### src/rtl/display_pkg.sv
// Shared state type and constants for the display source controller.
package display_pkg;

  typedef enum logic [2:0] {
    StIdle,
    StWaitVb,
    StFadeOut,
    StSwap,
    StFadeIn
  } ctrl_state_t;

  localparam int unsigned NUM_SOURCES      = 8;
  localparam int unsigned SEL_W            = $clog2(NUM_SOURCES);
  localparam int unsigned H_ACTIVE         = 640;
  localparam int unsigned V_ACTIVE_DEFAULT = 480;
  localparam logic [7:0]  GAIN_FULL        = 8'hFF;

endpackage

### src/rtl/select_debouncer.sv
// Two-flop synchronizer plus stability counter; a value is accepted only after
// DEBOUNCE_CYCLES consecutive identical synchronized samples.
module select_debouncer #(
  parameter int unsigned      WIDTH           = 3,
  parameter int unsigned      DEBOUNCE_CYCLES = 500000,
  parameter logic [WIDTH-1:0] RESET_VAL       = '0
) (
  input  logic             clk,
  input  logic             rst_n,
  input  logic [WIDTH-1:0] raw,
  output logic [WIDTH-1:0] accepted
);

  localparam int unsigned    CntW   = $clog2(DEBOUNCE_CYCLES + 1);
  localparam logic [CntW-1:0] CntMax = CntW'(DEBOUNCE_CYCLES);

  logic [WIDTH-1:0] sync1_q, sync2_q, cand_q, accepted_q;
  logic [CntW-1:0]  cnt_q, cnt_d;

  // cnt_d is the number of consecutive samples equal to sync2_q, saturating.
  always_comb begin
    cnt_d = cnt_q;
    if (sync2_q != cand_q) begin
      cnt_d = CntW'(1);
    end else if (cnt_q != CntMax) begin
      cnt_d = cnt_q + CntW'(1);
    end
  end

  always_ff @(posedge clk or negedge rst_n) begin
    if (!rst_n) begin
      sync1_q    <= RESET_VAL;
      sync2_q    <= RESET_VAL;
      cand_q     <= RESET_VAL;
      cnt_q      <= '0;
      accepted_q <= RESET_VAL;
    end else begin
      sync1_q <= raw;
      sync2_q <= sync1_q;
      cand_q  <= sync2_q;
      cnt_q   <= cnt_d;
      if (cnt_d == CntMax) begin
        accepted_q <= sync2_q;
      end
    end
  end

  assign accepted = accepted_q;

endmodule

### src/rtl/display_source_ctrl.sv
// Defers VGA source changes to vertical blanking, optionally fading the gain around the swap.
// Fading is built only when DISPLAY_FADE_EN is defined; otherwise oGain is fixed at unity.
module display_source_ctrl
  import display_pkg::*;
#(
  parameter int unsigned DEBOUNCE_CYCLES = 500000,
  parameter int unsigned V_ACTIVE        = V_ACTIVE_DEFAULT,
  parameter int unsigned FADE_STEP       = 32,
  parameter logic [2:0]  RESET_SEL       = 3'd0
) (
  input  logic        iCLK_50M,
  input  logic        iRST_N,
  input  logic [2:0]  iSelect,
  input  logic [10:0] iCurrent_Y,
  output logic [2:0]  oSelect,
  output logic [7:0]  oGain,
  output logic        oBusy,
  output logic        oFrameTick
);

`ifdef DISPLAY_FADE_EN
  localparam bit FadeBuilt = 1'b1;
`else
  localparam bit FadeBuilt = 1'b0;
`endif

  logic [2:0]  accepted;
  logic        vb, vb_q, tick_q;
  ctrl_state_t state_q, state_d;
  logic [2:0]  sel_q, sel_d;

  select_debouncer #(
    .WIDTH          (SEL_W),
    .DEBOUNCE_CYCLES(DEBOUNCE_CYCLES),
    .RESET_VAL      (RESET_SEL)
  ) u_debouncer (
    .clk     (iCLK_50M),
    .rst_n   (iRST_N),
    .raw     (iSelect),
    .accepted(accepted)
  );

  assign vb = ({21'd0, iCurrent_Y} >= V_ACTIVE);

`ifdef DISPLAY_FADE_EN
  localparam logic [8:0] Step9 = 9'(FADE_STEP);

  logic [7:0] gain_q, gain_d, gain_dn, gain_up;
  logic [8:0] dn_wide, up_wide;

  // Ninth bit flags borrow/carry so the gain saturates instead of wrapping.
  assign dn_wide = {1'b0, gain_q} - Step9;
  assign up_wide = {1'b0, gain_q} + Step9;
  assign gain_dn = dn_wide[8] ? 8'd0 : dn_wide[7:0];
  assign gain_up = up_wide[8] ? GAIN_FULL : up_wide[7:0];

  always_ff @(posedge iCLK_50M or negedge iRST_N) begin
    if (!iRST_N) begin
      gain_q <= GAIN_FULL;
    end else begin
      gain_q <= gain_d;
    end
  end

  assign oGain = gain_q;
`else
  logic unused_fade_step;
  assign unused_fade_step = (FADE_STEP != 0);
  assign oGain = GAIN_FULL;
`endif

  always_ff @(posedge iCLK_50M or negedge iRST_N) begin
    if (!iRST_N) begin
      vb_q    <= 1'b0;
      tick_q  <= 1'b0;
      state_q <= StIdle;
      sel_q   <= RESET_SEL;
    end else begin
      vb_q    <= vb;
      tick_q  <= vb & ~vb_q;
      state_q <= state_d;
      sel_q   <= sel_d;
    end
  end

  always_comb begin
    state_d = state_q;
    sel_d   = sel_q;
`ifdef DISPLAY_FADE_EN
    gain_d  = gain_q;
`endif
    unique case (state_q)
      StIdle: begin
        if (accepted != sel_q) state_d = StWaitVb;
      end
      StWaitVb: begin
        if (tick_q) state_d = FadeBuilt ? StFadeOut : StSwap;
      end
`ifdef DISPLAY_FADE_EN
      StFadeOut: begin
        if (tick_q) begin
          gain_d = gain_dn;
          if (gain_dn == 8'd0) state_d = StSwap;
        end
      end
`endif
      StSwap: begin
        // Sampled here so the most recent debounced choice wins.
        sel_d   = accepted;
        state_d = FadeBuilt ? StFadeIn : StIdle;
      end
`ifdef DISPLAY_FADE_EN
      StFadeIn: begin
        if (tick_q) begin
          gain_d = gain_up;
          if (gain_up == GAIN_FULL) state_d = StIdle;
        end
      end
`endif
      default: state_d = StIdle;
    endcase
  end

  assign oSelect    = sel_q;
  assign oBusy      = (state_q != StIdle);
  assign oFrameTick = tick_q;

endmodule
### config.mk
export PLATFORM = ihp-sg13g2
export DESIGN_NAME = display_source_ctrl
export DESIGN_NICKNAME = d
export VERILOG_FILES = /design/src/rtl/display_pkg.sv /design/src/rtl/select_debouncer.sv /design/src/rtl/display_source_ctrl.sv
export SDC_FILE = /design/constraint.sdc
export NUM_CORES = 1
export LEC_CHECK = 0
export BUFFER_PORTS_ARGS = -buffer_cell sg13g2_buf_2
export CAP_MARGIN = 20
export CORE_ASPECT_RATIO = 1.25
export CORE_MARGIN = 18
export CORE_UTILIZATION = 60
export DETAILED_ROUTE_END_ITERATION = 8
export PLACE_DENSITY = 0.87
export SYNTH_ARGS = -nofsm -noshare
export SYNTH_HDL_FRONTEND = slang
export SYNTH_SLANG_ARGS = --single-unit
### constraint.sdc
create_clock -name iCLK_50M -period 3.8 [get_ports iCLK_50M]
set_input_delay 0 -clock iCLK_50M [delete_from_list [all_inputs] [get_ports iCLK_50M]]
set_output_delay 0 -clock iCLK_50M [all_outputs]
set_load 0.01 [all_outputs]
==> impl_metrics.yaml, run 1 <==
clock_network:
  cts_setup_buffers: 0
  cts_made_buffers: 9
  cts_sinks: 38
  path_clk_slew_ns: 0.04
  cts_max_path_buffers: 2
  root_buffer: "buf_4"
  tritoncts: "built"
  h-tree-depth: 3
  clkLatencyLatePin_ns: 0.22
global_route:
  overflow: 0
  grt_util_all_layers: 0.06242
  grt_max_degree: 9
  grt_pass1_vias: 1262
  grt_pass1_wl_mm: 7.934
  grt_antenna_before_repair: 0
sta:
  setup_viol: 0
  drv_fanout: 0
  setup_slack_ns: 1.978
  finalHoldViolCount: 0
  drv_slew: 0
  max_freq_ghz: 0.5490
  worst_slew_pin_slew_ns: 0.3416
  period_share: 0.4794
  skew_ns: 0.008706
  fin_crit_ns: 1.822
  tns_ns: 0
  slew_headroom: 0.8638
  rsz0062_at_grt: "false"
floorplanning:
  core_um2: 5068
  die_width_um: 100.5
  die_h_um: 116.6
  start_util: 0.6155
  tap_cells: 0
  io_pins: 29
  die_area_um2: 11720
  rows: 21
synthesis:
  ys_warn_count: 1
  ys_ff_latch: 38
  yosysUniqueCellTypes: 26
  syn_inst: 157
  syn_avg_cell_area_um2: 19.87
  synth_most_common_cell: "dfrbpq_1"
  synthTopCellsByArea: "dfrbpq_1 (60%), xor2_1 (6.5%), nor2_1 (4.7%)"
  synth_flop_cell: "dfrbpq_1"
  synth_largest_area_cell: "dfrbpq_1"
  netlist_top_cells_count: "dfrbpq_1 (38), nor2_1 (20), xor2_1 (14)"
  synth_area_um2: 3119
  seq_area_frac_synth: 0.5969
  synth_top_area_frac: 0.5969
critical_path:
  worstSetupEndpointType: "register"
  startpoint_type: "register"
  worstPathRequired_ns: 3.90
  crit_type: "reg -> reg"
  path_max_fanout: 6
  crit_arrival_ns: 1.92
  ff2ff_path_depth: 6
  r2r_slack_ns: 1.98
  r2r_end: "u_debouncer.accepted[0]"
  timing.rr.start: "u_debouncer.cnt_q[3]"
power_and_ir_drop:
  powerDensity_nw_per_um2: 209.4
  p_leak_nw: 117.5
  ir_worst_vdd_uv: 1588
hold_path:
  hold_depth: 0
  hold_path.class: "reg -> reg"
  hold_end: "u_debouncer.sync2_q[0]"
  min_from: "u_debouncer.sync1_q[0]"
detailed_routing:
  drt-total-wl_mm: 4.800
  vias: 1184
  drt-vias-per-instance: 6.041
  drcViolationCount: 0
  firstDrtPassIters: 4
  drt_iter0_drc: 112
  route.antenna.remaining_nets: 0
  wire_per_inst_um: 24.49
run:
  cap_violations: 0
placement:
  portBuffers: 15
  gp_congestion: 0.4650
  dp_hpwl_mm: 3.465
  dp_slack_ns: 2.024
layout:
  nets: 212
  area_delta_synth_final_pct: 14.54
  num_antenna_cells: 0
  final_layout_size_suffix_gt1_frac: 0.1480
outcome:
  status: "finished, final reports clean"
how the worst max path moves through the flow:
stage / slack [ns] / end / cells after the start / startpoint
6_report: 1.98 / u_debouncer.accepted[0] / 6 / u_debouncer.cnt_q[3]
4_1_cts: 1.98 / u_debouncer.accepted[0] / 6 / u_debouncer.cnt_q[3]
2_1_floorplan: 2.28 / u_debouncer.accepted[0] / 6 / u_debouncer.cnt_q[3]
3_5_place_dp: 2.02 / u_debouncer.accepted[2] / 6 / u_debouncer.cnt_q[3]
3_3_place_gp: 2.10 / u_debouncer.accepted[1] / 6 / u_debouncer.cnt_q[0]
5_1_grt: 1.89 / u_debouncer.accepted[0] / 6 / u_debouncer.cnt_q[3]
metal layers:
metal	routed length, um	track usage
Metal2	2933	0.1680
Metal3	1764	0.08873
Metal4	103	0
Metal5	0	0
what timing repair did:
action,4_1_cts,5_1_grt
gates resized for setup,0,0
hold buffers,9,0
hold endpoints to repair,8,0
per-stage QoR:
step / utilization / power, mW / instance area [um^2] / hold WS, ns / cells
after floorplan: - / 0.5632 / 3170 / 0.03223 / 164
after global placement: 0.6480 / 0.5725 / 3284 / 0.09101 / 176
after detailed placement: 0.6480 / 0.5738 / 3284 / 0.09255 / 176
after CTS: 0.7050 / 0.7499 / 3573 / 0.1986 / 196
after global routing: 0.7050 / 0.7690 / 3573 / 0.2011 / 196
final: 0.7050 / 0.7479 / 3573 / 0.1975 / 196
report_power, final:
part / total [mW] / switching, mW / internal [mW]
clock: 0.174 / 0.0853 / 0.0882
combinational: 0.0280 / 0.0155 / 0.0125
sequential: 0.546 / 0.00351 / 0.543
state kept, by name, summed over array words and instances, names as in the netlist:
signal	count
state_q	2
u_debouncer.sync2_q	3
u_debouncer.cnt_q	19
u_debouncer.accepted	3
u_debouncer.cand_q	3
vb_q	1
oSelect	3
u_debouncer.sync1_q	3
oFrameTick	1
layout by cell type (no fill, tap or decap):
cell type,count
buf_1,7
or3_1,3
buf_4,9
o21ai_1,4
dfrbpq_1,38
nand3b_1,2
nor4_2,2
nor4_1,4
nand4_1,7
nor3_2,1
inv_1,7
or4_2,1
xor2_1,14
nor3_1,1
nor2_1,20
or2_1,1
and3_1,2
dlygate4sd3_1,9
and2_1,3
or2_2,1
a21o_1,2
a22oi_1,1
a21oi_1,2
xnor2_1,7
nand2_1,12
buf_2,15
mux2_1,7
tiehi,8
nand3_1,6
critical path, cell delays in order (launching register included):
cell      delay, ns
dfrbpq_1       0.25
nand4_1        0.34
nor4_2         0.30
nand4_1        0.19
mux2_1         0.18
nand4_1        0.24
mux2_1         0.20
logic make-up (layout without fill, tap and decap cells):
group | count (synthesis) | count (layout) | synth area share
multiplexers | 7 | 7 | 0.04072
other | 1 | 8 | 0.002327
buffers and inverters | 15 | 47 | 0.03200
AO/OA/AOI/OAI | 9 | 9 | 0.02907
XOR/XNOR | 21 | 21 | 0.09773
AND/OR/NAND/NOR | 66 | 66 | 0.2013
flip-flops | 38 | 38 | 0.5969
area by class of cell:
| class | count | area [um^2] |
|---|---|---|
| inverter | 5 | 27.22 |
| fill | 210 | 1495 |
| clock buffer | 9 | 130.6 |
| clock inverter | 2 | 10.89 |
| timing repair buffer | 31 | 333.9 |
| tie | 8 | 58.06 |
| sequential | 38 | 1862 |
| multi-input combinational | 103 | 1150 |
Note: power is estimated with default switching activity, not from simulation.
==> inputs of run 2 (changes only) <==
Settings changed: CORE_UTILIZATION 60 to 50, PLACE_DENSITY 0.87 to 0.78.
Clock period 3.8 ns to 1.5 ns, I/O delays scaled along.
==> impl_metrics.yaml, run 2 (synthesized netlist as in run 1, its figures left out) <==
outcome:
  status: "finished, final reports clean"
detailed_routing:
  route.antenna.remaining_nets: 0
  drt-total-wl_mm: 4.524
  drcViolationCount: 0
  drt-vias-per-instance: 5.758
  drt_iter0_drc: 93
  vias: 1215
  firstDrtPassIters: 4
  wire_per_inst_um: 21.44
critical_path:
  crit_type: "reg -> reg"
  startpoint_type: "register"
  path_buf_inv: 3
  cp_slowest_stage_delay_ns: 0.22
  ff2ff_path_depth: 9
  r2r_slack_ns: 0.1
  worstPathRequired_ns: 1.60
  path_cells: "nand4_1 > buf_2 > buf_1 > nor3_2 > nand3_1 > o21ai_1 > nand4_1 > buf_2 > mux2_1"
  slowest_stage: "dfrbpq_2"
  path_max_fanout: 6
  path_depth: 9
  crit_arrival_ns: 1.50
  worstSetupEndpointType: "register"
  cp_top_family: "simple AND/OR/NAND/NOR gates"
clock_network:
  cts_sinks: 38
  tritoncts: "built"
  h-tree-depth: 3
  cts_max_path_buffers: 2
  root_buffer: "buf_4"
  cts_made_buffers: 9
  path_clk_slew_ns: 0.04
  clkLatencyLatePin_ns: 0.22
sta:
  drv_fanout: 0
  fin_hold_ws_ns: 0.1943
  fin_crit_ns: 1.401
  setup_slack_ns: 0.09942
  drv_slew: 0
  max_freq_ghz: 0.7140
  skew_ns: 0.002862
  finalHoldViolCount: 0
  slew_headroom: 0.9221
  setup_viol: 0
  period_share: 0.9337
  worst_slew_pin_slew_ns: 0.1953
power_and_ir_drop:
  ir_worst_vdd_uv: 5749
  power_mw: 1.893
  clkPwrFrac: 0.231
  powerDensity_nw_per_um2: 510.9
  intPower_mw: 1.633
  swShare: 0.1373
  p_leak_nw: 169.5
  p_sw_mw: 0.2598
  pwr-share-comb: 0.039
  power_frac_seq: 0.731
global_route:
  grt_util_all_layers: 0.05233
  grt_antenna_before_repair: 0
  overflow: 0
  grt_max_degree: 9
  grt_pass1_vias: 1210
  grt_pass1_wl_mm: 7.394
layout:
  num_antenna_cells: 0
  area_delta_synth_final_pct: 18.79
  final_layout_size_suffix_gt1_frac: 0.1754
  final_util: 0.6081
  largest_reg_flops: 19
  instances_no_fill: 211
  nets: 227
  layout_common_cells: "dfrbpq_1 (35), nor2_1 (20), buf_2 (19)"
  regMostFlops: "u_debouncer.cnt_q"
  final_common_cell: "dfrbpq_1"
floorplanning:
  io_pins: 29
  rows: 23
  start_util: 0.5119
  die_width_um: 106.6
  tap_cells: 0
  die_h_um: 124.3
  core_um2: 6093
  die_area_um2: 13260
placement:
  gp_congestion: 0.4856
  portBuffers: 15
  dp_hpwl_mm: 3.420
  placed_cells: 188
  dp_slack_ns: 0.02335
hold_path:
  hold_path.class: "reg -> reg"
  hold_depth: 0
run:
  cap_violations: 0
-- run 2: changes by cell type in the layout (fill, tap and decap cells not counted), sizes merged --
cell | before | now
buf | 31 | 46
-- run 2: power groups by stage --
stage | sequential (mW) | clock (mW) | combinational (mW)
5_1_grt | 1.38 | 0.487 | 0.0805
3_5_place_dp | 1.40 | 0 | 0.0588
4_1_cts | 1.38 | 0.449 | 0.0726
2_1_floorplan | 1.40 | 0 | 0.0287
6_report | 1.38 | 0.436 | 0.0732
3_3_place_gp | 1.40 | 0 | 0.0567
-- run 2: routing by layer --
| layer | vias to the layer above | routed length [um] | share of wire | GRT usage |
|---|---|---|---|---|
| Metal2 | 525 | 2710 | 0.60 | 0.1460 |
| Metal5 | - | 0 | 0 | 0 |
| Metal4 | 0 | 136 | 0.030 | 0 |
| Metal3 | 29 | 1677 | 0.37 | 0.07088 |
| Metal1 | 661 | - | - | - |
-- run 2: repair_timing --
| action | 4_1_cts | 5_1_grt |
|---|---|---|
| hold buffers | 9 | 0 |
| endpoints found under the setup margin | 1 | 3 |
| endpoints found under the hold margin | 9 | 0 |
| resized for setup | 0 | 5 |
| setup buffers | 1 | 2 |
| pin swaps | 1 | 4 |
-- run 2: area by class of cell --
type	instances	area, um^2
clock buffers	9	130.6
tie cells	8	58.06
flip-flops and latches	38	1867
clock inverters	2	10.89
inverters	5	27.22
multi-input cells	103	1161
repair buffers	46	450.0
fillers	306	2388
-- run 2: path summary, 6_finish.rpt --
kind / end / start
setup / recovery: u_debouncer.accepted[2] / u_debouncer.cnt_q[1]
hold / removal: u_debouncer.sync2_q[1] / u_debouncer.sync1_q[1]
setup reg to reg: u_debouncer.accepted[2] / u_debouncer.cnt_q[1]
hold reg to reg: u_debouncer.sync2_q[1] / u_debouncer.sync1_q[1]
max in group asynchronous: u_debouncer.cnt_q[11] / iRST_N
min in group asynchronous: u_debouncer.accepted[0] / iRST_N
-- run 2: through the flow --
stage	setup TNS (ns)	area [um^2]
floorplan	0	3170
finish	0	3705
global route	-0.02391	3705
CTS	0	3671
detailed placement	0	3373
global placement	0	3373
-- run 2: worst register-to-register path, delay by kind of cell, from the launching register on --
kind / cells / stage delay, ns
and+or+nand+nor: 4 / 0.47
buffers and inverters: 3 / 0.33
DFF: 1 / 0.22
muxes: 1 / 0.14
AOI/OAI and AO/OA: 1 / 0.13
==> inputs of run 3 (changes only) <==
Settings changed: CTS_BUF_LIST set to sg13g2_buf_16, REMOVE_ABC_BUFFERS set to 1.
==> impl_metrics.yaml, run 3 (synthesized netlist as in run 1, its figures left out) <==
outcome:
  status: "finished, final reports clean"
clock_network:
  h-tree-depth: 3
  cts_sinks: 38
  cts_made_buffers: 9
  tritoncts: "built"
  root_buffer: "buf_16"
  clkLatencyLatePin_ns: 0.16
  path_clk_slew_ns: 0.02
  cts_max_path_buffers: 2
sta:
  setup_viol: 0
  finalHoldViolCount: 0
  skew_ns: 0.001493
  fin_crit_ns: 1.415
  rsz0062_at_grt: "true"
  drv_fanout: 0
  period_share: 0.9434
  drv_slew: 0
  slew_headroom: 0.9061
  max_freq_ghz: 0.7066
  worst_slew_pin_slew_ns: 0.2353
  setup_slack_ns: 0.08486
  fin_hold_ws_ns: 0.02576
global_route:
  globalRoutemetal4Util: 0.003551
  grt_antenna_before_repair: 0
  grt_util_all_layers: 0.05407
  grt_max_degree: 9
  overflow: 0
  gr-usage-metal3: 0.06693
  top_usage_layer: "Metal2"
  grt_pass1_vias: 1219
  grt_pass1_wl_mm: 7.545
  metal2_usage: 0.1552
layout:
  num_antenna_cells: 0
  largest_reg_flops: 19
  final_common_cell: "dfrbpq_1"
  fillers: 288
  nets: 222
  layout_common_cells: "dfrbpq_1 (33), nor2_1 (20), buf_1 (19)"
  regMostFlops: "u_debouncer.cnt_q"
  area_delta_synth_final_pct: 25.48
  final_layout_size_suffix_gt1_frac: 0.1990
critical_path:
  r2r_end: "u_debouncer.accepted[2]"
  r2r_slack_ns: 0.08
  cp_slowest_stage_delay_ns: 0.22
  crit_type: "reg -> reg"
  startpoint_type: "register"
  timing.rr.start: "u_debouncer.cnt_q[2]"
  crit_arrival_ns: 1.45
  worstPathRequired_ns: 1.54
  path_cells: "buf_1 > nor4_1 > a22oi_1 > or3_1 > nor4_2 > nand4_1 > buf_2 > mux2_1"
  path_max_fanout: 4
  ff2ff_path_depth: 8
  slowest_stage: "nor4_1"
  worstSetupEndpointType: "register"
floorplanning:
  die_area_um2: 13260
  tap_cells: 0
  rows: 23
  start_util: 0.5119
  io_pins: 29
  die_h_um: 124.3
  core_um2: 6093
  die_width_um: 106.6
hold_path:
  hold_path.class: "in -> reg"
  hold_depth: 3
  min_from: "iCurrent_Y[10]"
  hold_end: "vb_q"
detailed_routing:
  firstDrtPassIters: 4
  drt-total-wl_mm: 4.684
  drt_iter0_drc: 129
  route.antenna.remaining_nets: 0
  vias: 1204
  drcViolationCount: 0
  wl_metal3_mm: 1.645
  drt-vias-per-instance: 5.845
  metal2Wirelength_mm: 2.891
  wire_per_inst_um: 22.74
  routed-wl-metal4_um: 147
run:
  cap_violations: 0
power_and_ir_drop:
  p_leak_nw: 165.0
  ir_worst_vdd_uv: 3568
  powerDensity_nw_per_um2: 677.0
placement:
  gp_congestion: 0.4723
  portBuffers: 15
  dp_slack_ns: 0.007736
  dp_hpwl_mm: 3.522
==> run 3: cell types whose count changed in the layout (fill, tap and decap cells not counted) <==
cell | previous run | this run
dfrbpq_2 | 3 | 5
buf_4 | 9 | 1
nor4_2 | 3 | 4
nor4_1 | 3 | 2
dfrbpq_1 | 35 | 33
buf_2 | 19 | 18
or3_1 | 3 | 2
dlygate4sd3_1 | 9 | 3
buf_1 | 18 | 19
or3_2 | 0 | 1
buf_16 | 0 | 9
==> run 3: worst max-delay path by stage <==
stage                                    start                       to  slack, ns  cells past startpoint
after floorplan           u_debouncer.cnt_q[3]  u_debouncer.accepted[0]      -0.02                      6
after global placement    u_debouncer.cnt_q[7]  u_debouncer.accepted[2]       0.03                      7
after detailed placement  u_debouncer.cnt_q[1]  u_debouncer.accepted[0]      0.008                      7
after CTS                 u_debouncer.cnt_q[7]  u_debouncer.accepted[0]     0.0001                      7
after global routing      u_debouncer.cnt_q[2]  u_debouncer.accepted[2]      -0.03                      8
final                     u_debouncer.cnt_q[2]  u_debouncer.accepted[2]       0.08                      8
==> run 3: timing repair <==
action,CTS,global route
gates resized for setup,0,9
setup buffers,1,2
pin swaps,1,3
endpoints found under the hold margin,3,0
setup endpoints to repair,3,3
hold buffers,3,0
==> run 3: report_power, final <==
part	internal (mW)	switching, mW
clock network	0.873	0.322
logic	0.0260	0.0388
registers	1.38	0.00680
total	2.28	0.368
==> run 3: layout make-up <==
cell class	instances	area (um^2)	area share
Tie cell	8	58.06	0.01484
Multi-Input combinational cell	103	1174	0.3000
Clock inverter	2	10.89	0.002782
Sequential cell	38	1871	0.4780
Clock buffer	9	408.2	0.1043
Inverter	5	27.22	0.006954
Timing Repair Buffer	41	364.7	0.09318
==> run 3: critical path: cells and delay by family (launching register included) <==
family,cells,cell delay (ns)
AO/OA/AOI/OAI,1,0.10
buffers and inverters,2,0.23
flip-flops,1,0.17
multiplexers,1,0.14
AND/OR/NAND/NOR,4,0.65
==> run 3: routing by layer <==
| layer | up-vias | part of all wire |
|---|---|---|
| Metal2 | 526 | 0.62 |
| Metal1 | 652 | - |
| Metal3 | 26 | 0.35 |
| Metal5 | - | 0 |
| Metal4 | 0 | 0.031 |
==> run 3: stage by stage <==
step | power (mW) | setup TNS, ns | util | instance area (um^2) | std cells
floorplan | 1.421 | -0.06520 | - | 3097 | 154
global placement | 1.453 | 0 | 0.5548 | 3380 | 189
detailed placement | 1.455 | 0 | 0.5548 | 3380 | 189
CTS | 2.660 | 0 | 0.6331 | 3857 | 204
global route | 2.720 | -0.09067 | 0.6423 | 3914 | 206
finish | 2.650 | 0 | 0.6423 | 3914 | 206
